$ cat config.mk
export PLATFORM = asap7
export DESIGN_NAME = crc_seq_ctrl
export DESIGN_NICKNAME = d
export VERILOG_FILES = /design/src/rtl/crc_seq_ctrl.sv
export SDC_FILE = /design/constraint.sdc
export NUM_CORES = 1
export LEC_CHECK = 0
export ABC_AREA = 1
export BUFFER_PORTS_ARGS = -buffer_cell BUFx3_ASAP7_75t_R
export CAP_MARGIN = 20
export CORE_ASPECT_RATIO = 1.2
export CORE_UTILIZATION = 45
export CORNER = BC
export DETAILED_ROUTE_END_ITERATION = 7
export PLACE_DENSITY = 0.67
export SLEW_MARGIN = 20
export SYNTH_ARGS = -nofsm -noshare
export SYNTH_HDL_FRONTEND = slang
export SYNTH_SLANG_ARGS = --single-unit
$ cat constraint.sdc
# times in ps, capacitances in fF
create_clock -name CLK -period 260 [get_ports CLK]
set_input_delay 13 -clock CLK [delete_from_list [all_inputs] [get_ports CLK]]
set_output_delay 13 -clock CLK [all_outputs]
set_load 1 [all_outputs]
$ cat src/rtl/crc_seq_ctrl.sv
// Sequencer that arbitrates two byte requesters, streams the granted byte
// LSB-first into a serial CRC block and collects its 8-bit result.
module crc_seq_ctrl #(
    parameter int TIMEOUT      = 16,
    parameter int FLUSH_CYCLES = 2
) (
    input  logic       CLK,
    input  logic       RST,
    input  logic       REQ_A,
    input  logic       REQ_B,
    input  logic [7:0] DATA_A,
    input  logic [7:0] DATA_B,
    output logic       GNT_A,
    output logic       GNT_B,
    output logic       CRC_DATA,
    output logic       CRC_ACTIVE,
    output logic       CRC_RST_N,
    input  logic       CRC_IN,
    input  logic       CRC_VALID,
    output logic [7:0] CRC_OUT,
    output logic       OUT_VALID,
    output logic       OUT_SRC,
    output logic       BUSY,
    output logic       TIMEOUT_ERR
);

    localparam int CNT_MAX = (TIMEOUT > FLUSH_CYCLES) ? ((TIMEOUT > 8) ? TIMEOUT : 8)
                                                      : ((FLUSH_CYCLES > 8) ? FLUSH_CYCLES : 8);
    localparam int CW = $clog2(CNT_MAX + 1);

    typedef enum logic [2:0] {IDLE, FLUSH, SHIFT, WAIT, COLLECT, DONE} state_t;

    state_t          state_q, state_d;
    logic [CW-1:0]   cnt_q, cnt_d;
    logic [7:0]      byte_q, byte_d;
    logic [7:0]      sr_q, sr_d;
    logic            src_q, src_d;
    logic            prio_b_q, prio_b_d;
    logic            pick_b;
    logic            gnt_a_d, gnt_b_d, crc_data_d, crc_active_d, crc_rst_n_d;
    logic [7:0]      crc_out_d;
    logic            out_valid_d, out_src_d, busy_d, timeout_err_d;

    always_comb begin
        state_d       = state_q;
        cnt_d         = cnt_q;
        byte_d        = byte_q;
        sr_d          = sr_q;
        src_d         = src_q;
        prio_b_d      = prio_b_q;
        pick_b        = 1'b0;
        gnt_a_d       = 1'b0;
        gnt_b_d       = 1'b0;
        crc_data_d    = 1'b0;
        crc_out_d     = CRC_OUT;
        out_valid_d   = 1'b0;
        out_src_d     = OUT_SRC;
        timeout_err_d = 1'b0;

        unique case (state_q)
            IDLE: begin
                if (REQ_A || REQ_B) begin
                    pick_b   = REQ_B && (!REQ_A || prio_b_q);
                    byte_d   = pick_b ? DATA_B : DATA_A;
                    src_d    = pick_b;
                    prio_b_d = !pick_b;
                    gnt_a_d  = !pick_b;
                    gnt_b_d  = pick_b;
                    cnt_d    = '0;
                    state_d  = FLUSH;
                end
            end
            // The grant cycle leads in; FLUSH_CYCLES further cycles follow before SHIFT.
            FLUSH: begin
                if (cnt_q == CW'(FLUSH_CYCLES)) begin
                    state_d    = SHIFT;
                    cnt_d      = '0;
                    crc_data_d = byte_q[0];
                end else begin
                    cnt_d = cnt_q + 1'b1;
                end
            end
            SHIFT: begin
                if (cnt_q == CW'(7)) begin
                    state_d = WAIT;
                    cnt_d   = '0;
                end else begin
                    cnt_d      = cnt_q + 1'b1;
                    crc_data_d = byte_q[cnt_q[2:0] + 3'd1];
                end
            end
            // A raised TIMEOUT_ERR marks an abort already signalled; leave on the next edge.
            WAIT: begin
                if (TIMEOUT_ERR) begin
                    state_d = IDLE;
                end else if (CRC_VALID) begin
                    sr_d[0] = CRC_IN;
                    cnt_d   = CW'(1);
                    state_d = COLLECT;
                end else begin
                    cnt_d = cnt_q + 1'b1;
                    if (cnt_q == CW'(TIMEOUT - 2)) timeout_err_d = 1'b1;
                end
            end
            COLLECT: begin
                if (TIMEOUT_ERR) begin
                    state_d = IDLE;
                end else if (CRC_VALID) begin
                    sr_d[cnt_q[2:0]] = CRC_IN;
                    if (cnt_q == CW'(7)) begin
                        state_d     = DONE;
                        crc_out_d   = {CRC_IN, sr_q[6:0]};
                        out_valid_d = 1'b1;
                        out_src_d   = src_q;
                    end else begin
                        cnt_d = cnt_q + 1'b1;
                    end
                end else begin
                    timeout_err_d = 1'b1;
                end
            end
            DONE:    state_d = IDLE;
            default: state_d = IDLE;
        endcase

        crc_active_d = (state_d == SHIFT);
        crc_rst_n_d  = !((state_d == IDLE) || (state_d == FLUSH));
        busy_d       = (state_d != IDLE);
    end

    always_ff @(posedge CLK) begin
        if (RST) begin
            state_q     <= IDLE;
            cnt_q       <= '0;
            byte_q      <= '0;
            sr_q        <= '0;
            src_q       <= 1'b0;
            prio_b_q    <= 1'b0;
            GNT_A       <= 1'b0;
            GNT_B       <= 1'b0;
            CRC_DATA    <= 1'b0;
            CRC_ACTIVE  <= 1'b0;
            CRC_RST_N   <= 1'b0;
            CRC_OUT     <= '0;
            OUT_VALID   <= 1'b0;
            OUT_SRC     <= 1'b0;
            BUSY        <= 1'b0;
            TIMEOUT_ERR <= 1'b0;
        end else begin
            state_q     <= state_d;
            cnt_q       <= cnt_d;
            byte_q      <= byte_d;
            sr_q        <= sr_d;
            src_q       <= src_d;
            prio_b_q    <= prio_b_d;
            GNT_A       <= gnt_a_d;
            GNT_B       <= gnt_b_d;
            CRC_DATA    <= crc_data_d;
            CRC_ACTIVE  <= crc_active_d;
            CRC_RST_N   <= crc_rst_n_d;
            CRC_OUT     <= crc_out_d;
            OUT_VALID   <= out_valid_d;
            OUT_SRC     <= out_src_d;
            BUSY        <= busy_d;
            TIMEOUT_ERR <= timeout_err_d;
        end
    end

endmodule

==> results of run 1 <==
-- report_power, final --
| group | internal [µW] | switching, µW | leakage [µW] |
|---|---|---|---|
| Clock | 38.0 | 79.6 | 0.000353 |
| Sequential | 257 | 11.4 | 0.00687 |
| Combinational | 50.1 | 57.5 | 0.0197 |
| Total | 345 | 149 | 0.0269 |
-- routing by layer --
metal,vias up,GRT usage
M7,-,0
M6,0,0
M5,0,0.02526
M4,22,0.02556
M3,72,0.1372
M2,1268,0.1286
M1,1015,-
-- cell families (layout without fill, tap and decap cells) --
logic type,after synthesis,after routing,share of synthesized area
flops,42,42,0.3453
simple gates,100,100,0.2918
buf+inv,64,122,0.1155
xor+xnor,3,3,0.01356
compound gates,74,74,0.2339
-- critical path, stage by stage (launching register included) --
cell and delay (ps):
DFFHQNx1 78, NAND3x1 28, NAND2x2 24, NAND2x2 11, NAND2x2 15, NOR2x2 20
INVx5 11, NOR2x2 10, NOR2x2 7
-- repair_timing --
action / 4_1_cts / 5_1_grt
hold buffers: 20 / 0
endpoints found under the setup margin: 0 / 0
resized for setup: 0 / 0
endpoints found under the hold margin: 17 / 0
-- cells in the mapped netlist, drive strengths merged --
cell    count  area share
AND2       17       0.042
AND3       12       0.030
AND4        1      0.0033
AO21       14       0.035
AO22        8       0.030
AOI21      20       0.066
AOI22       3       0.012
BUF        11       0.037
DFFHQN     42        0.35
INV        53       0.079
NAND2      34       0.097
NAND3       7       0.032
NOR2       27       0.083
OA21        9       0.026
OA211       9       0.030
OAI21      11       0.036
OR2         1      0.0025
OR4         1      0.0029
XOR2        3       0.014
-- cell usage in the layout (no fill, tap or decap), drive strengths merged --
master  instances
BUF            68
AO21           14
NOR2           27
AND4            1
OAI21          11
OA211           9
AND3           12
AOI21          20
AND2           17
NAND2          34
NAND3           7
OR4             1
OR2             1
AO22            8
INV            54
AOI22           3
XOR2            3
OA21            9
DFFHQN         42
-- final cells by class --
type / count / area [µm²]
flip-flops and latches: 42 / 12.25
fillers: 442 / 34.19
repair buffers: 61 / 5.045
well taps: 70 / 2.041
inverters: 53 / 2.799
multi-input cells: 177 / 19.13
clock buffers: 7 / 0.5103
clock inverters: 1 / 0.07290
-- how the worst min path moves through the flow --
| stage | from | to | slack (ps) |
|---|---|---|---|
| 6_report | REQ_A | GNT_B | 2 |
| 5_1_grt | REQ_A | GNT_B | 0.8 |
| 4_1_cts | REQ_A | GNT_B | 2 |
| 3_5_place_dp | RST | BUSY | 28 |
| 3_3_place_gp | RST | BUSY | 28 |
| 2_1_floorplan | REQ_B | GNT_B | 26 |
-- per-stage QoR --
stage	util	total power (µW)	cells	hold WS, ps
finish	0.5503	493.5	411	2.083
detailed placement	0.5235	376.5	383	27.80
floorplan	-	358.9	283	26.15
global route	0.5503	508.9	411	0.8055
global placement	0.5235	375.7	383	27.51
CTS	0.5503	496.1	411	1.957
-- registers in the layout (all words and copies together) (netlist names) --
| register | count |
|---|---|
| OUT_VALID | 1 |
| GNT_A | 1 |
| GNT_B | 1 |
| CRC_ACTIVE | 1 |
| BUSY | 1 |
| src_q | 1 |
| TIMEOUT_ERR | 1 |
| cnt_q | 5 |
| sr_q | 7 |
| CRC_RST_N | 1 |
| CRC_DATA | 1 |
| state_q | 3 |
| CRC_OUT | 8 |
| prio_b_q | 1 |
| byte_q | 8 |
| OUT_SRC | 1 |
==> results.toml, run 1 <==
[timing]
worst-slew-pin-transition_ps = 89.66
drv_slew = 0
rsz0062_at_grt = "no"
fmax_ghz = 4.619
finalClockSkew_ps = 3.483
maxSlewHeadroom = 0.7198
finalSetupViolations = 0
finalSetupTns_ps = 0
post-route-min-period_ps = 216.5
post-route-period-util = 0.8326
hold_violations = 0
setup_ws_ps = 43.52

[critical_path]
timing.reg2reg.setup_slack_ps = 44
cp-start-kind = "flop"
crit_start = "state_q[0]"
crit_required_ps = 292
cp-end-kind = "flop"
crit_path_max_fanout = 7
crit_arrival_ps = 248
critical_path.endpoint = "cnt_q[0]"
path_class = "flop to flop"
r2r-end = "cnt_q[0]"
reg2reg_depth = 8
r2r-start = "state_q[0]"

[routing]
drt-m2-wl_um = 221
top_layer = "M5"
num_vias = 2377
dr_wl_m4_um = 34
routed_wl_um = 578
postRouteAntennaNets = 0
drt-pass1-iter-count = 2
wl_m3_um = 297
first_iter_violations = 66
wl_per_cell_um = 1.406
drc = 0
viasPerCell = 5.783

[placement]
hpwl_um = 449.4
place.gp.congestion = 0.5180
dp_slack_ps = 43.80
portBuffers = 38
place_area_um2 = 39.80

[floorplan]
io_pins = 39
die_h_um = 11.73
die-area_um2 = 118.5
die_width_um = 10.10
initial_utilization = 0.4665
placementRows = 35
core_area_um2 = 76.03

[pwr]
powerDensity_nw_per_um2 = 11790
ir_drop_mv = 2.873
p_leak_uw = 0.02695

[global_route]
grt_pass1_vias = 2353
groute.usage.overall = 0.06516
grt_overflow = 0
grt_max_degree = 33
grt_pass1_wl_um = 996

[synthesis]
syn_nets = 305
syn_area_per_cell_um2 = 0.1253
synth_seq_area_share = 0.3453
ys_types = 29
synth_area_um2 = 35.47
synth_warnings = 1
ys_ff_latch = 42
syn_inst = 283

[cts]
cts_buffers = 5
htree_levels = 2
cts_setup_buffers = 0
clkSinkCount = 42
cts_root_buf = "BUFx2"
insertion_delay_ps = 40
clockBufferDepth = 2
cts_tree = "built"
clk_pin_slew_worst_paths_ps = 29

[layout]
stdcell_area_um2 = 41.84
final_nets = 362
syn2layout_area_growth_pct = 17.96
diodes = 0
layout-drive-gt1-share = 0.3930

[job]
drv_cap = 0

[status]
status = "finished clean"

[worst_hold_path]
hp-class = "input pin to flop"
hold_depth = 4
Power figures use the tool's default switching activity.
==> run 2, diff against run 1 <==
--- a/config.mk
+++ b/config.mk
@@ -5,14 +5,14 @@
 export SDC_FILE = /design/constraint.sdc
 export NUM_CORES = 1
 export LEC_CHECK = 0
-export ABC_AREA = 1
+export ABC_AREA = 0
 export BUFFER_PORTS_ARGS = -buffer_cell BUFx3_ASAP7_75t_R
 export CAP_MARGIN = 20
 export CORE_ASPECT_RATIO = 1.2
 export CORE_UTILIZATION = 45
 export CORNER = BC
 export DETAILED_ROUTE_END_ITERATION = 7
-export PLACE_DENSITY = 0.67
+export PLACE_DENSITY = 0.7
 export SLEW_MARGIN = 20
 export SYNTH_ARGS = -nofsm -noshare
 export SYNTH_HDL_FRONTEND = slang
==> constraint.sdc (replaced) <==
# times in ps, capacitances in fF
create_clock -name CLK -period 180 [get_ports CLK]
set_input_delay 9 -clock CLK [delete_from_list [all_inputs] [get_ports CLK]]
set_output_delay 9 -clock CLK [all_outputs]
set_load 1 [all_outputs]
==> run 2 against run 1 <==
Net effect: via count is 4.5% higher; final cell count rose by 0.24%; global-route usage is 0.96 points higher; hold slack better by 0.80 ps; largest cell class unchanged; sequential cell count unchanged; register-to-register slack lost 42 ps; first-iteration DRC count grew 27%; sequential share of layout area shrank 0.28 points; fmax up 21%; combinational power grew 35%.
==> results.toml, run 2 <==
[timing]
hold_slack_ps = 2.886
maxSlewHeadroom = 0.8343
finalSetupTns_ps = 0
worst-slew-pin-transition_ps = 53.02
drv_slew = 0
finalSetupViolations = 0
setup_ws_ps = 1.538
fmax_ghz = 5.603
post-route-period-util = 0.9915
post-route-min-period_ps = 178.5
rsz0062_at_grt = "yes"
hold_violations = 0
finalClockSkew_ps = 3.982

[placement]
place.gp.congestion = 0.5369
place_area_um2 = 38.24
dp_slack_ps = -2.404
portBuffers = 38
hpwl_um = 451

[synthesis]
ys_types = 31
ys_ff_latch = 42
synth_area_um2 = 31.58
synth_top_cells_by_area = "DFFHQNx1 (39%), OA211x2 (6.6%), NAND2x1 (5.3%)"
synth_area_leader_cell = "DFFHQNx1"
synthArstFlopShare = 0
synth_seq_area_share = 0.3878
yosysMostFrequentCell = "DFFHQNx1"
syn_nets = 267
syn_inst = 245
ys.flop_type = "DFFHQNx1"
synth_warnings = 1
synth_top_area_frac = 0.3878
syn_area_per_cell_um2 = 0.1289
netlist_top_cells_count = "DFFHQNx1 (42), INVx1 (37), NAND2x1 (19)"

[cts]
clk_pin_slew_worst_paths_ps = 31
insertion_delay_ps = 41
clkSinkCount = 42
cts_buffers = 5
htree_levels = 2
cts_root_buf = "BUFx2"
clockBufferDepth = 2
cts_tree = "built"

[pwr]
powerDensity_nw_per_um2 = 17410
p_switching_uw = 197.6
p_leak_uw = 0.02899
p_clk_frac = 0.286
seqPwrFrac = 0.515
internal-power_uw = 537.8
combPwrFrac = 0.199
swShare = 0.2687
ir_drop_mv = 4.583

[critical_path]
cp-start-kind = "flop"
crit_path_max_fanout = 6
crit_required_ps = 221
crit_arrival_ps = 220
path_class = "flop to flop"
cp-end-kind = "flop"

[floorplan]
die_h_um = 11.18
core_area_um2 = 67.84
die_width_um = 9.647
die-area_um2 = 107.8
initial_utilization = 0.4655
placementRows = 33
io_pins = 39

[layout]
layout_commonest_cell = "BUFx3"
diodes = 0
syn2layout_area_growth_pct = 33.80
seqCellArea_um2 = 12.25
fill_cells = 363
reg_top3 = "CRC_OUT x8, byte_q x8, sr_q x7"
stdcell_area_um2 = 42.25
layout-drive-gt1-share = 0.4769
multi_input_area_um2 = 16.26
mostFrequentLayoutCells = "BUFx3 (64), BUFx2 (45), DFFHQNx1 (42)"
final_util = 0.6228
final_nets = 367

[routing]
top_layer = "M5"
drc = 0
drt-pass1-iter-count = 4
routed_wl_um = 618
wl_per_cell_um = 1.500
first_iter_violations = 84
drt-m2-wl_um = 230
dr_wl_m4_um = 60
wl_m3_um = 313
viasPerCell = 6.032
num_vias = 2485
postRouteAntennaNets = 0

[global_route]
grt_pass1_wl_mm = 1.042
grt_max_degree = 27
groute.usage.overall = 0.07477
grt_pass1_vias = 2453
grt_overflow = 0

[status]
status = "finished clean"

[job]
drv_cap = 0

[worst_hold_path]
hp-class = "input pin to flop"
[run 2: cell types whose count changed in the layout (fill, tap and decap cells not counted), moves of 8 or more]
cell / previous run / this run
AND2x2: 17 / 5
NAND2x2: 8 / 0
AO21x1: 14 / 4
OA211x2: 9 / 18
AO22x1: 8 / 0
AO221x1: 0 / 9
AOI21x1: 20 / 0
OR3x1: 0 / 14
NOR2x2: 10 / 0
INVx1: 46 / 34
BUFx3: 41 / 64
BUFx2: 27 / 45
[run 2: final cells by class]
class,count,area share
clock buffers,7,0.01587
multi-input cells,149,0.3847
clock inverters,1,0.002415
flip-flops and latches,42,0.2899
well taps,66,0.04555
inverters,38,0.04106
repair buffers,109,0.2205
[run 2: power by group through the flow]
| stage | clock network [µW] | registers, µW | logic (µW) |
|---|---|---|---|
| 5_1_grt | 221 | 380 | 152 |
| 2_1_floorplan | 0 | 391 | 85.7 |
| 3_5_place_dp | 0 | 393 | 122 |
| 4_1_cts | 210 | 379 | 142 |
| 6_report | 210 | 379 | 146 |
| 3_3_place_gp | 0 | 392 | 122 |
[run 2: critical path, stage by stage (launching register included)]
cell and delay (ps):
DFFHQNx1 51, OR2x2 27, XNOR2x2 26, OR3x1 19, AO33x2 29, OA211x2 25
[run 2: cells by family (layout without fill, tap and decap cells)]
kind of cell | count (synthesis) | count (layout) | share of synthesized area
buffers and inverters | 54 | 155 | 0.1016
DFF | 42 | 42 | 0.3878
and+or+nand+nor | 85 | 85 | 0.2452
AOI/OAI and AO/OA | 61 | 61 | 0.2502
xor gates and xnor gates | 3 | 3 | 0.01524
[run 2: metal layers]
layer  track usage  vias to the layer above
M1               -                     1056
M2          0.1552                     1294
M3          0.1570                      117
M4         0.03010                       18
M5         0.02052                        0
M6               0                        0
M7               0                        -
[run 2: final timing paths]
| check | cells after the start | endpoint | startpoint | slack [ps] |
|---|---|---|---|---|
| max | 5 | CRC_DATA | cnt_q[0] | 2 |
| min | 4 | byte_q[5] | DATA_B[5] | 3 |
| max reg2reg | 5 | CRC_DATA | cnt_q[0] | 2 |
| min reg2reg | 1 | prio_b_q | prio_b_q | 37 |
[run 2: metrics by stage]
| step | cells | total power [µW] |
|---|---|---|
| 2_1_floorplan | 245 | 476.9 |
| 3_3_place_gp | 362 | 514.1 |
| 3_5_place_dp | 362 | 515.0 |
| 4_1_cts | 410 | 731.0 |
| 5_1_grt | 412 | 752.9 |
| 6_report | 412 | 735.4 |
[run 2: what timing repair did]
| action | 4_1_cts | 5_1_grt |
|---|---|---|
| setup endpoints to repair | 3 | 7 |
| pin swaps | 2 | 3 |
| gates resized for setup | 0 | 3 |
| hold buffers | 39 | 0 |
| endpoints found under the hold margin | 20 | 0 |
| setup buffers | 1 | 2 |
==> run 3, diff against run 2 <==
--- a/config.mk
+++ b/config.mk
@@ -11,8 +11,10 @@
 export CORE_ASPECT_RATIO = 1.2
 export CORE_UTILIZATION = 45
 export CORNER = BC
+export CTS_CLUSTER_SIZE = 8
 export DETAILED_ROUTE_END_ITERATION = 7
 export PLACE_DENSITY = 0.7
+export SETUP_SLACK_MARGIN = 2.0
 export SLEW_MARGIN = 20
 export SYNTH_ARGS = -nofsm -noshare
 export SYNTH_HDL_FRONTEND = slang
==> run 3 against run 2 <==
Net effect: the flow now finishes with violations (setup timing); critical path depth is the same; design area rose by 2.6%; clock-buffer cell count unchanged; worst setup slack got worse by 4.4 ps; hold slack worse by 1.0 ps; sequential cell count is the same; clock power about the same; utilization increased by 1.6 points; first-iteration DRC count is 25% lower; sequential power barely moved; critical endpoint is now cnt_q[0].
==> results.toml, run 3 (synthesis gave the netlist of run 2 again) <==
[routing]
top_layer = "M5"
viasPerCell = 6.156
drt-m2-wl_um = 231
wl_m3_um = 331
drt-pass1-iter-count = 4
wl_per_cell_um = 1.545
first_iter_violations = 63
num_vias = 2573
postRouteAntennaNets = 0
routed_wl_um = 646
dr_wl_m4_um = 66
drc = 0

[pwr]
p_clk_frac = 0.285
p_leak_uw = 0.02992
combPwrFrac = 0.202
p_switching_uw = 200.1
swShare = 0.2708
powerDensity_nw_per_um2 = 17050
internal-power_uw = 538.9
seqPwrFrac = 0.513
ir_drop_mv = 4.107

[layout]
fill_cells = 337
layout_commonest_cell = "BUFx3"
final_nets = 373
layout-drive-gt1-share = 0.5114
mostFrequentLayoutCells = "BUFx3 (68), BUFx2 (47), DFFHQNx1 (41)"
diodes = 0
syn2layout_area_growth_pct = 37.26
reg_top3 = "CRC_OUT x8, byte_q x8, sr_q x7"

[cts]
clkSinkCount = 42
cts_tree = "built"
cts_buffers = 5
clockBufferDepth = 2
htree_levels = 2
insertion_delay_ps = 41
clk_pin_slew_worst_paths_ps = 30
cts_root_buf = "BUFx2"

[global_route]
grt_pass1_wl_mm = 1.063
grt_max_degree = 27
grt_overflow = 0
groute.usage.overall = 0.07668
grt_pass1_vias = 2457

[floorplan]
die-area_um2 = 107.8
core_area_um2 = 67.84
die_h_um = 11.18
initial_utilization = 0.4655
placementRows = 33
io_pins = 39
die_width_um = 9.647

[placement]
portBuffers = 38
place.gp.congestion = 0.5338
dp_slack_ps = -5.146
hpwl_um = 457.9

[critical_path]
crit_arrival_ps = 214
crit_path_max_fanout = 8
path_class = "flop to flop"
cp-end-kind = "flop"
crit_required_ps = 211
cp-start-kind = "flop"

[timing]
hold_slack_ps = 1.865
maxSlewHeadroom = 0.8667
setup_ws_ps = -2.898
finalSetupTns_ps = -5.544
hold_violations = 0
drv_slew = 0
finalSetupViolations = 4
fmax_ghz = 5.468
post-route-period-util = 1.016
rsz0062_at_grt = "yes"
worst-slew-pin-transition_ps = 42.66
finalClockSkew_ps = 4.068
post-route-min-period_ps = 182.9

[job]
drv_cap = 0

[status]
status = "finished with violations"
violations = "setup timing"

[worst_hold_path]
hp-class = "input pin to flop"
run 3: changes by cell type in the layout (fill, tap and decap cells not counted), moves of 2 or more:
| cell | change |
|---|---|
| AND3x1 | -3 |
| AND3x4 | +2 |
| BUFx2 | +2 |
| BUFx3 | +4 |
| NOR2x1 | -2 |
| NOR2x2 | +2 |
run 3: layout make-up:
type / count / area (µm²) / share of cell area
inverter: 38 / 1.750 / 0.04036
clock buffer: 7 / 0.6707 / 0.01547
multi-input combinational: 149 / 16.85 / 0.3888
clock inverter: 1 / 0.1021 / 0.002355
sequential: 42 / 12.26 / 0.2829
tap: 66 / 1.925 / 0.04440
timing repair buffer: 115 / 9.783 / 0.2257
run 3: power groups by stage:
stage	sequential [µW]	combinational (µW)	clock, µW
floorplan	391	85.7	0
detailed placement	392	121	0
global placement	392	121	0
CTS	379	143	212
global route	380	155	222
finish	379	150	211
run 3: repair_timing:
action                     in CTS  in global routing
setup endpoints to repair      14                 23
hold endpoints to repair       20                  0
gates cloned                    0                  3
hold buffers                   40                  0
pin swaps                       1                  8
setup buffers                   3                  2
resized for setup               1                 15
run 3: metrics by stage:
step	total power (µW)	utilization	std cells	instance area (µm²)
4_1_cts	734.2	0.6222	413	42.21
6_report	739.0	0.6389	418	43.35
3_5_place_dp	513.6	0.5637	362	38.24
5_1_grt	757.2	0.6389	418	43.35
2_1_floorplan	476.9	-	245	31.84
3_3_place_gp	513.1	0.5637	362	38.24
run 3: critical path: stages, from the launching register on:
cell,delay (ps)
DFFHQNx2,59
AO31x2,18
OA31x2,17
OA211x2,36
OA211x2,32
AOI211x1,10
run 3: worst paths after layout:
kind | from | to | slack [ps] | cells after the start
setup reg to reg | state_q[1] | cnt_q[0] | -3 | 5
hold reg to reg | prio_b_q | prio_b_q | 37 | 1
hold / removal | REQ_B | GNT_B | 2 | 4
setup / recovery | state_q[1] | cnt_q[0] | -3 | 5
run 3: layer usage:
| layer | GRT usage | vias to the layer above |
|---|---|---|
| M1 | - | 1068 |
| M2 | 0.1558 | 1344 |
| M3 | 0.1616 | 143 |
| M4 | 0.03323 | 18 |
| M5 | 0.02131 | 0 |
| M6 | 0 | 0 |
| M7 | 0 | - |
